$ cat config.mk
export PLATFORM = ihp-sg13g2
export DESIGN_NAME = mmc1_reg_sequencer
export DESIGN_NICKNAME = d
export VERILOG_FILES = /design/src/rtl/mmc1_reg_sequencer.sv
export SDC_FILE = /design/constraint.sdc
export NUM_CORES = 1
export LEC_CHECK = 0
export BUFFER_PORTS_ARGS = -buffer_cell sg13g2_buf_4
export CAP_MARGIN = 20
export CORE_MARGIN = 24
export CORE_UTILIZATION = 45
export CTS_CLUSTER_DIAMETER = 80
export CTS_CLUSTER_SIZE = 7
export DETAILED_ROUTE_END_ITERATION = 12
export GPL_TIMING_DRIVEN = 1
export PLACE_DENSITY = 0.79
export SLEW_MARGIN = 20
export SYNTH_ARGS = -nofsm -noshare
export SYNTH_HDL_FRONTEND = slang
export SYNTH_SLANG_ARGS = --single-unit
$ cat constraint.sdc
create_clock -name CPU_M2 -period 2.9 [get_ports CPU_M2]
set_input_delay 0.29 -clock CPU_M2 [delete_from_list [all_inputs] [get_ports CPU_M2]]
set_output_delay 0.29 -clock CPU_M2 [all_outputs]
set_load 0.05 [all_outputs]
$ cat src/rtl/mmc1_reg_sequencer.sv
// MMC1 register-write sequencer: round-robin arbiter feeding the five-write serial load protocol.
// Optional abort support is compiled in with `define MMC1_SEQ_ABORT_EN.
module mmc1_reg_sequencer #(
  parameter int unsigned GAP_CYCLES = 1  // legal 1..15
) (
  input  logic       CPU_M2,
  input  logic       RESET,
  input  logic       REQ_A,
  input  logic [1:0] REQ_A_REG,
  input  logic [4:0] REQ_A_DATA,
  input  logic       REQ_A_RST,
  output logic       GNT_A,
  input  logic       REQ_B,
  input  logic [1:0] REQ_B_REG,
  input  logic [4:0] REQ_B_DATA,
  input  logic       REQ_B_RST,
  output logic       GNT_B,
  input  logic       ABORT,
  output logic       WR_STB,
  output logic       WR_A14,
  output logic       WR_A13,
  output logic       WR_D0,
  output logic       WR_D7,
  output logic       BUSY,
  output logic       DONE,
  output logic       DONE_ID,
  output logic       ABORTED
);

  typedef enum logic [1:0] {S_IDLE, S_STROBE, S_GAP, S_DONE} state_t;

  state_t     state;
  logic [3:0] gap_cnt;
  logic [2:0] bit_idx;
  logic [4:0] cur_data;
  logic       cur_id;
  logic       rst_mode;     // current sequence ends after its single D7 write
  logic       abort_pend;
  logic       abort_flag;
  logic       last_b;

  logic       pick_b;
  logic [1:0] sel_reg;
  logic [4:0] sel_data;
  logic       sel_rst;
  logic [2:0] next_idx;
  logic       abort_hit;
  logic       abort_now;

  // Round-robin: B wins only when A is idle or A was granted last.
  assign pick_b   = REQ_B && (!REQ_A || !last_b);
  assign sel_reg  = pick_b ? REQ_B_REG  : REQ_A_REG;
  assign sel_data = pick_b ? REQ_B_DATA : REQ_A_DATA;
  assign sel_rst  = pick_b ? REQ_B_RST  : REQ_A_RST;
  assign next_idx = bit_idx + 3'd1;

`ifdef MMC1_SEQ_ABORT_EN
  assign abort_hit = ABORT && !rst_mode && ((state == S_STROBE) || (state == S_GAP));
`else
  logic unused_abort;
  assign unused_abort = ABORT;
  assign abort_hit    = 1'b0;
`endif

  assign abort_now = abort_pend || abort_hit;

  always_ff @(posedge CPU_M2) begin
    if (RESET) begin
      state      <= S_IDLE;
      gap_cnt    <= '0;
      bit_idx    <= '0;
      cur_data   <= '0;
      cur_id     <= 1'b0;
      rst_mode   <= 1'b0;
      abort_pend <= 1'b0;
      abort_flag <= 1'b0;
      last_b     <= 1'b1;
      GNT_A      <= 1'b0;
      GNT_B      <= 1'b0;
      WR_STB     <= 1'b0;
      WR_A14     <= 1'b0;
      WR_A13     <= 1'b0;
      WR_D0      <= 1'b0;
      WR_D7      <= 1'b0;
      BUSY       <= 1'b0;
      DONE       <= 1'b0;
      DONE_ID    <= 1'b0;
      ABORTED    <= 1'b0;
    end else begin
      // NOTE: pulse outputs default to 0 every cycle; only the branch that owns them re-asserts them.
      GNT_A   <= 1'b0;
      GNT_B   <= 1'b0;
      WR_STB  <= 1'b0;
      WR_D0   <= 1'b0;
      WR_D7   <= 1'b0;
      DONE    <= 1'b0;
      DONE_ID <= 1'b0;
      ABORTED <= 1'b0;

      case (state)
        S_IDLE: begin
          if (REQ_A || REQ_B) begin
            state      <= S_STROBE;
            GNT_A      <= !pick_b;
            GNT_B      <= pick_b;
            last_b     <= pick_b;
            cur_id     <= pick_b;
            cur_data   <= sel_data;
            rst_mode   <= sel_rst;
            bit_idx    <= '0;
            abort_pend <= 1'b0;
            abort_flag <= 1'b0;
            BUSY       <= 1'b1;
            WR_A14     <= sel_reg[1];
            WR_A13     <= sel_reg[0];
            WR_STB     <= 1'b1;
            WR_D7      <= sel_rst;
            WR_D0      <= sel_rst ? 1'b0 : sel_data[0];
          end
        end

        S_STROBE: begin
          state   <= S_GAP;
          gap_cnt <= 4'(GAP_CYCLES - 1);
          if (abort_hit) abort_pend <= 1'b1;
        end

        S_GAP: begin
          if (gap_cnt != 4'd0) begin
            gap_cnt <= gap_cnt - 4'd1;
            if (abort_hit) abort_pend <= 1'b1;
          end else if (abort_now) begin
            // Aborted load: flush the mapper shift register with one reset write.
            state      <= S_STROBE;
            rst_mode   <= 1'b1;
            abort_pend <= 1'b0;
            abort_flag <= 1'b1;
            WR_STB     <= 1'b1;
            WR_D7      <= 1'b1;
          end else if (rst_mode || (bit_idx == 3'd4)) begin
            state   <= S_DONE;
            DONE    <= 1'b1;
            DONE_ID <= cur_id;
            ABORTED <= abort_flag;
          end else begin
            state   <= S_STROBE;
            bit_idx <= next_idx;
            WR_STB  <= 1'b1;
            WR_D0   <= cur_data[next_idx];
          end
        end

        S_DONE: begin
          state  <= S_IDLE;
          BUSY   <= 1'b0;
          WR_A14 <= 1'b0;
          WR_A13 <= 1'b0;
        end

        default: state <= S_IDLE;
      endcase
    end
  end

endmodule
# After elaboration in Yosys (flattened, before gate mapping)
# Index checks and enable logic that the tools add are counted.
[word_totals]
latchBits = 0
ramBits = 0
rom_bits = 0
elab_cells = 106
memories = 0
register_bits = 30
output_inout_bits = 11
input_bits = 21
[classes]
reduce_logical = 22
n_eq_ne = 10
shifts = 0
bitwise = 4
n_mul = 0
order_cmp = 1
div = 0
addsub = 2
n_mux = 47
[op_table]
columns = ["op", "n"]
rows = [
  ["two-way mux 1 bit", 23],
  ["one-hot mux 1 bit (2 select lines)", 9],
  ["two-way mux 3 bit", 4],
  ["inequality test 2 bit, second input constant", 6],
  ["two-way mux 2 bit", 5],
  ["one-hot mux 2 bit (4 select lines)", 1],
  ["one-hot mux 4 bit (2 select lines)", 1],
  ["AND reduction 2 bit", 4],
  ["one-hot mux 3 bit (2 select lines)", 1],
  ["nonzero test 2 bit", 3],
  ["two-way mux 5 bit", 1],
  ["AND reduction 5 bit", 1],
  ["OR reduction 5 bit", 1],
  ["equality test 2 bit, second input constant", 2],
  ["less-than comparator 3 x 4 -> 1 bit, second input constant", 1],
  ["two-way mux 4 bit", 1],
  ["NOT 1 bit", 4],
  ["AND reduction 4 bit", 1],
  ["nonzero test 4 bit", 1],
  ["OR reduction 4 bit", 1],
  ["subtractor 4 x 1 -> 4 bit, second input constant", 1],
  ["adder 3 x 1 -> 3 bit, second input constant", 1],
  ["binary-select mux 1 bit (select 3 bit)", 1],
  ["equality test 3 bit, second input constant", 1],
  ["7 further kinds", 11],
]

# Depth between registers and ports, before layout
# Gate-level depths: netlist (run 1).
[depth]
ltp_word = 7
mapped_depth = 6
depth_no_buf = 4

# Worst setup path after synthesis (run 1)
# No wires, ideal clock.
[synth_path]
kind = "flip-flop to flip-flop"
startpoint = "register gap_cnt[0]"
endpoint = "register bit_idx[0]"
synth_period_minus_slack_ns = 0.977
t_arrival_ns = 0.860
path_stages_with_launch = 5
n_path_buf = 0
required_time_ns = 2.783
setup_time_ns = 0.117
slack_ns = 1.923
path_cell_list = "dfrbpq_1 > nor4_2 > nor2b_2 > and4_1 > a21o_1"
[synth_between]
elab_chain_len = 3
[synth_lines]
columns = ["element", "line_no", "text"]
rows = [
  ["from (decl)", "33", "logic [3:0] gap_cnt;"],
  ["from (signal assigned)", "124", "gap_cnt <= 4'(GAP_CYCLES - 1);"],
  ["from (signal assigned)", "130", "gap_cnt <= gap_cnt - 4'd1;"],
  ["nonzero test 4 bit", "129", "if (gap_cnt != 4'd0) begin"],
  ["inequality test 2 bit (no line)", "--", ""],
  ["AND reduction 5 bit (no line)", "--", ""],
  ["to (signal assigned)", "147", "bit_idx <= next_idx;"],
  ["to (decl)", "34", "logic [2:0] bit_idx;"],
]
# Every way passes these cells.
# A chain may end at the register's enable or synchronous reset.

# Worst setup path after layout (run 1)
[layout_path]
startpoint = "register state[0]"
endpoint = "register cur_data[3]"
[layout_between]
elab_chain_len = 2
[layout_lines]
columns = ["element", "line_no", "text"]
rows = [
  ["from (decl)", "32", "state_t state;"],
  ["from (signal assigned)", "69", "state <= S_IDLE;"],
  ["from (signal assigned)", "103", "state <= S_STROBE;"],
  ["from (signal assigned)", "123", "state <= S_GAP;"],
  ["zero test 2 bit", "100", "case (state)"],
  ["AND reduction 2 bit (no line)", "--", ""],
  ["to (signal assigned)", "108", "cur_data <= sel_data;"],
  ["to (decl)", "35", "logic [4:0] cur_data;"],
]
# Every way passes these cells.

==> flow_metrics.env, run 1 <==
export IMPL_grt_ovfl_total=0
export IMPL_die_area_um2=15900
export IMPL_holdCritStartpoint="RESET"
export IMPL_critPathRequiredTime_ps=3000
export IMPL_ys_ff_latch=29
export IMPL_grtUsageTotal_pct=4.96
export IMPL_holdWs_ps=228
export IMPL_nNetsFinal=263
export IMPL_htreeDepth=3
export IMPL_rsz0062_at_grt="no"
export IMPL_cts_repair_timing_setup_buffer_count=0
export IMPL_pwr_density_cell_nw_per_um2=258
export IMPL_antenna_found_initial=0
export IMPL_skew_ps=3.52
export IMPL_first_global_vias=1363
export IMPL_fp_dieW_um=126
export IMPL_finalHoldViolCount=0
export IMPL_wl_per_cell_um=21.5
export IMPL_rows=20
export IMPL_dr_wl_metal3_mm=1.98
export IMPL_synth_warnings=1
export IMPL_r2r_start="state[0]"
export IMPL_vias_per_cell=5.51
export IMPL_worstRegToRegCells=5
export IMPL_cp_end_kind="flop"
export IMPL_min_delay_path_depth=2
export IMPL_synthToLayoutAreaGrowth_pct=28.4
export IMPL_pin_count=32
export IMPL_synth_cells=173
export IMPL_synth_area_um2=2750
export IMPL_antenna_cells=0
export IMPL_clk_pin_slew_ps=40
export IMPL_start_util_pct=46.9
export IMPL_cp_start_kind="flop"
export IMPL_netlist_area_leader_share_pct=51.6
export IMPL_hpwl_mm=4.14
export IMPL_final_period_utilization_pct=41.1
export IMPL_cts_sink_count=29
export IMPL_numCtsBuffers=9
export IMPL_gp_congestion=0.486
export IMPL_grt_max_degree=9
export IMPL_ir_worst_vdd_v=0.00195
export IMPL_routed_wl_mm=5.23
export IMPL_slew_limit_headroom_pct=87.9
export IMPL_worstSetupPathType="reg2reg"
export IMPL_ys_seq_area_share_pct=51.6
export IMPL_status="completed"
export IMPL_die_h_um=126
export IMPL_layout_drive_gt1_share_pct=16.9
export IMPL_route_metal4_wl_um=107
export IMPL_fill_cells=341
export IMPL_vias=1339
export IMPL_tritoncts="done"
export IMPL_initialDrtViolationCount=69
export IMPL_drv_cap=0
export IMPL_root_buffer="buf_4"
export IMPL_synth_top_area_cell="dfrbpq_1"
export IMPL_synth_flop_cell="dfrbpq_1"
export IMPL_tns_ps=0
export IMPL_post_cts_resized=0
export IMPL_synth_common_cells="dfrbpq_1, nand3_1, o21ai_1"
export IMPL_drv_fanout=0
export IMPL_drtAntennaViolNets=0
export IMPL_core_area_um2=5880
export IMPL_synthTopCellsByArea="dfrbpq_1, nand3_1, o21ai_1"
export IMPL_worstPathMaxFanout=8
export IMPL_hp_class="in2reg"
export IMPL_yosysMostFrequentCell="dfrbpq_1"
export IMPL_setup_viol=0
export IMPL_drc=0
export IMPL_leakagePower_nw=161
export IMPL_tapCellCount=0
export IMPL_drtPass1Iterations=4
export IMPL_worst_pin_slew_ps=304
export IMPL_ys_types=28
export IMPL_wl_metal2_mm=3.15
export IMPL_syn_area_per_cell_um2=15.9
export IMPL_port_buffers=30
export IMPL_final_min_clock_period_ps=1190
export IMPL_cp_startpoint="state[0]"
export IMPL_hold_buffers=0
export IMPL_drv_slew=0
export IMPL_worstPathArrival_ps=1290
export IMPL_clk_path_buf_depth=2
export IMPL_grt_pass1_wl_mm=8.52
export IMPL_clk_latency_ps=220
export IMPL_timing_fmax_ghz=0.840
-- sequential cells by signal, indices dropped and copies added, names as in the netlist --
register / flops
last_b: 1
WR_STB: 1
ABORTED: 1
DONE_ID: 1
GNT_B: 1
gap_cnt: 4
BUSY: 1
rst_mode: 1
bit_idx: 3
state: 2
abort_flag: 1
WR_D7: 1
DONE: 1
cur_id: 1
WR_A14: 1
WR_D0: 1
cur_data: 5
GNT_A: 1
WR_A13: 1
-- worst max-delay path, stage by stage (launching register included) --
cell and delay, ps:
dfrbpq_1 240, nor2_1 200, and2_1 240, buf_1 190, and3_1 160, nor3_1 40
-- report_power, final --
part | internal (mW) | switching (mW) | total, mW
logic | 0.0488 | 0.0701 | 0.119
clock network | 0.116 | 0.0959 | 0.212
registers | 0.573 | 0.0103 | 0.583
total | 0.738 | 0.176 | 0.914
-- final timing paths --
| path | endpoint | slack (ps) |
|---|---|---|
| setup / recovery | cur_data[3] | 1710 |
| hold / removal | state[1] | 230 |
| setup reg to reg | cur_data[3] | 1710 |
| hold reg to reg | abort_flag | 280 |
-- per-stage QoR --
stage	utilization (%)	instances	instance area [um2]	setup WS [ps]	total power, mW
detailed placement	57.7	231	3390	1700	0.707
global placement	57.7	231	3390	1710	0.705
finish	60.2	243	3540	1710	0.914
floorplan	-	201	2960	1920	0.663
global route	60.2	243	3540	1590	0.956
CTS	60.2	243	3540	1710	0.922
-- area by class of cell --
cell class	count	area (um2)	share of cell area, %
sequential	29	1420	40.2
multi-input combinational	125	1210	34.2
timing repair buffer	39	501	14.2
tie	29	210	5.95
clock buffer	9	131	3.69
inverter	9	49.0	1.39
clock inverter	3	16.3	0.462
-- metal layers --
layer   GRT usage, %  share of wire (%)  up-vias
Metal4             0                2.0        0
Metal2          14.2                 60      571
Metal3          6.61                 38       28
Metal1             -                  -      740
Metal5             0                  0        -
-- logic make-up (layout without fill, tap and decap cells) --
logic type / after synthesis / in the layout / synth area share (%)
other: 1 / 29 / 0.264
buffers and inverters: 18 / 60 / 4.28
AO/OA/AOI/OAI: 36 / 36 / 12.8
AND/OR/NAND/NOR: 88 / 88 / 30.4
multiplexers: 1 / 1 / 0.659
flip-flops: 29 / 29 / 51.6
-- layout by cell type (no fill, tap or decap), types with 2 or more instances in the layout --
cell type,n
nand2b_1,5
buf_1,9
buf_4,39
and4_1,2
inv_1,12
o21ai_1,15
nand2_1,10
and3_1,7
nor2b_1,2
nand3b_1,2
nor3_1,11
nand3_1,16
and2_1,9
a21oi_1,14
nor4_1,5
a221oi_1,2
dfrbpq_1,29
tiehi,29
a21o_1,4
nor2_1,13
Power figures use the tool's default switching activity.
==> run 2, diff against run 1 <==
--- a/config.mk
+++ b/config.mk
@@ -5,6 +5,7 @@
 export SDC_FILE = /design/constraint.sdc
 export NUM_CORES = 1
 export LEC_CHECK = 0
+export ABC_AREA = 1
 export BUFFER_PORTS_ARGS = -buffer_cell sg13g2_buf_4
 export CAP_MARGIN = 20
 export CORE_MARGIN = 24
@@ -13,7 +14,7 @@
 export CTS_CLUSTER_SIZE = 7
 export DETAILED_ROUTE_END_ITERATION = 12
 export GPL_TIMING_DRIVEN = 1
-export PLACE_DENSITY = 0.79
+export PLACE_DENSITY = 0.8
 export SLEW_MARGIN = 20
 export SYNTH_ARGS = -nofsm -noshare
 export SYNTH_HDL_FRONTEND = slang
==> constraint.sdc (replaced) <==
create_clock -name CPU_M2 -period 1.17 [get_ports CPU_M2]
set_input_delay 0.117 -clock CPU_M2 [delete_from_list [all_inputs] [get_ports CPU_M2]]
set_output_delay 0.117 -clock CPU_M2 [all_outputs]
set_load 0.05 [all_outputs]
==> flow_metrics.env, run 2 <==
export IMPL_rows=19
export IMPL_clk_pin_slew_ps=40
export IMPL_synth_common_cells="dfrbpq_1, inv_1, nand2_1"
export IMPL_finalHoldViolCount=0
export IMPL_final_period_utilization_pct=90.1
export IMPL_drtPass1Iterations=4
export IMPL_initialDrtViolationCount=38
export IMPL_slew_limit_headroom_pct=91.3
export IMPL_leakagePower_nw=143
export IMPL_skew_ps=5.01
export IMPL_antenna_found_initial=0
export IMPL_die_h_um=123
export IMPL_worstSetupPathType="reg2reg"
export IMPL_worstRegToRegCells=7
export IMPL_rsz0062_at_grt="no"
export IMPL_fp_dieW_um=123
export IMPL_grt_pass1_wl_mm=7.47
export IMPL_stdcell_count=231
export IMPL_synthToLayoutAreaGrowth_pct=32.8
export IMPL_hold_end="WR_A14"
export IMPL_fin_area_um2=3320
export IMPL_ys_types=22
export IMPL_die_area_um2=15000
export IMPL_core_area_um2=5340
export IMPL_ys_seq_area_share_pct=56.7
export IMPL_timing_fmax_ghz=0.949
export IMPL_synth_top_area_cell="dfrbpq_1"
export IMPL_min_delay_path_depth=2
export IMPL_nNetsFinal=251
export IMPL_reg2reg_slack_ps=120
export IMPL_syn_area_per_cell_um2=15.9
export IMPL_gp_congestion=0.485
export IMPL_dp_cells=218
export IMPL_placement_cell_area_um2=3160
export IMPL_synth_flop_cell="dfrbpq_1"
export IMPL_place_ws_ps=123
export IMPL_layout_commonest_cell="buf_4"
export IMPL_port_buffers=30
export IMPL_tritoncts="done"
export IMPL_grt_max_degree=9
export IMPL_route_metal4_wl_um=255
export IMPL_dr_wl_metal3_mm=1.96
export IMPL_cp_start_kind="flop"
export IMPL_wl_per_cell_um=20.2
export IMPL_yosysMostFrequentCell="dfrbpq_1"
export IMPL_netlist_area_leader_share_pct=56.7
export IMPL_final_cell_mix="buf_4, dfrbpq_1, tiehi"
export IMPL_vias=1125
export IMPL_antenna_cells=0
export IMPL_drv_cap=0
export IMPL_drc=0
export IMPL_max_flop_register="cur_data"
export IMPL_vias_per_cell=4.87
export IMPL_ir_worst_vdd_v=0.00578
export IMPL_largest_reg_flops=5
export IMPL_drv_slew=0
export IMPL_setup_viol=0
export IMPL_worst_pin_slew_ps=219
export IMPL_critPathRequiredTime_ps=1260
export IMPL_synth_warnings=1
export IMPL_grtUsageTotal_pct=4.57
export IMPL_cp_end_kind="flop"
export IMPL_reg_top3="cur_data x5, gap_cnt x4, bit_idx x3"
export IMPL_layout_drive_gt1_share_pct=23.8
export IMPL_hold_buffers=0
export IMPL_drtAntennaViolNets=0
export IMPL_highest_layer="Metal4"
export IMPL_worstPathMaxFanout=6
export IMPL_first_global_vias=1191
export IMPL_fin_ws_ps=116
export IMPL_tns_ps=0
export IMPL_clk_path_buf_depth=2
export IMPL_clk_latency_ps=220
export IMPL_r2r_end="cur_data[4]"
export IMPL_hp_class="in2reg"
export IMPL_worstPathArrival_ps=1140
export IMPL_htreeDepth=3
export IMPL_hpwl_mm=3.79
export IMPL_numCtsBuffers=9
export IMPL_r2r_start="state[1]"
export IMPL_root_buffer="buf_4"
export IMPL_power_mw=2.26
export IMPL_synth_area_um2=2500
export IMPL_ys_ff_latch=29
export IMPL_final_min_clock_period_ps=1050
export IMPL_synthTopCellsByArea="dfrbpq_1, nand2_1, inv_1"
export IMPL_wl_metal2_mm=2.45
export IMPL_tapCellCount=0
export IMPL_grt_ovfl_total=0
export IMPL_holdCritStartpoint="RESET"
export IMPL_pin_count=32
export IMPL_status="completed"
export IMPL_drv_fanout=0
export IMPL_pwr_density_cell_nw_per_um2=680
export IMPL_synth_cells=157
export IMPL_routed_wl_mm=4.67
export IMPL_cts_sink_count=29
export IMPL_start_util_pct=46.9
run 2: cell count changes after synthesis, moves of 5 or more:
cell      before  now
nor4_1         5    0
nor3_1        11    6
nand3_1       16    5
and3_1         7    0
and2_1         9    3
nand2b_1       5   10
buf_1          7    2
inv_1          9   23
o21ai_1       15    9
nand2_1       10   23
nor2_2         0    5
run 2: final cells by class:
class / instances / area [um2]
Timing Repair Buffer: 36 / 481
Inverter: 25 / 143
Clock buffer: 9 / 131
Multi-Input combinational cell: 100 / 922
Fill cell: 287 / 2020
Clock inverter: 3 / 16.3
Sequential cell: 29 / 1420
Tie cell: 29 / 210
run 2: metrics by stage:
step                hold WS (ps)  util (%)
global placement             269      59.2
finish                      64.8      62.2
global route                41.6      62.2
detailed placement           281      59.2
floorplan                    228         -
CTS                         52.8      62.0
run 2: worst max-delay path, cell delays in order, from the launching register on:
cell and delay (ps):
dfrbpq_1 210, inv_1 70, nand2_1 70, a21oi_2 150
inv_4 70, nor3_2 190, a22oi_1 100, o21ai_1 60
run 2: cell families (layout without fill, tap and decap cells):
family | Yosys count | after routing | share of synthesized area, %
flops | 29 | 29 | 56.7
compound gates | 30 | 30 | 12.1
other cells | 1 | 29 | 0.290
buf+inv | 27 | 73 | 6.30
simple gates | 69 | 69 | 24.0
xor+xnor | 1 | 1 | 0.580
run 2: how the worst max path moves through the flow:
stage               depth (start not counted)           to  startpoint
floorplan                                   8   bit_idx[1]  gap_cnt[0]
global placement                            8   bit_idx[1]  gap_cnt[0]
CTS                                         7   bit_idx[1]    state[1]
global route                                7  cur_data[2]    state[1]
detailed placement                          7   bit_idx[1]    state[1]
finish                                      7  cur_data[4]    state[1]
run 2: what timing repair did:
item	4_1_cts	5_1_grt
setup buffers	0	1
endpoints found under the setup margin	0	4
resized for setup	0	1
run 2: per-layer routing:
metal | vias up | track usage (%)
Metal2 | 454 | 12.2
Metal3 | 27 | 6.75
Metal4 | 0 | 0
Metal5 | - | 0
Metal1 | 644 | -
run 2: power by group:
| group | internal (mW) | switching, mW | total (mW) |
|---|---|---|---|
| logic | 0.114 | 0.165 | 0.279 |
| clock network | 0.288 | 0.244 | 0.532 |
| registers | 1.42 | 0.0248 | 1.45 |
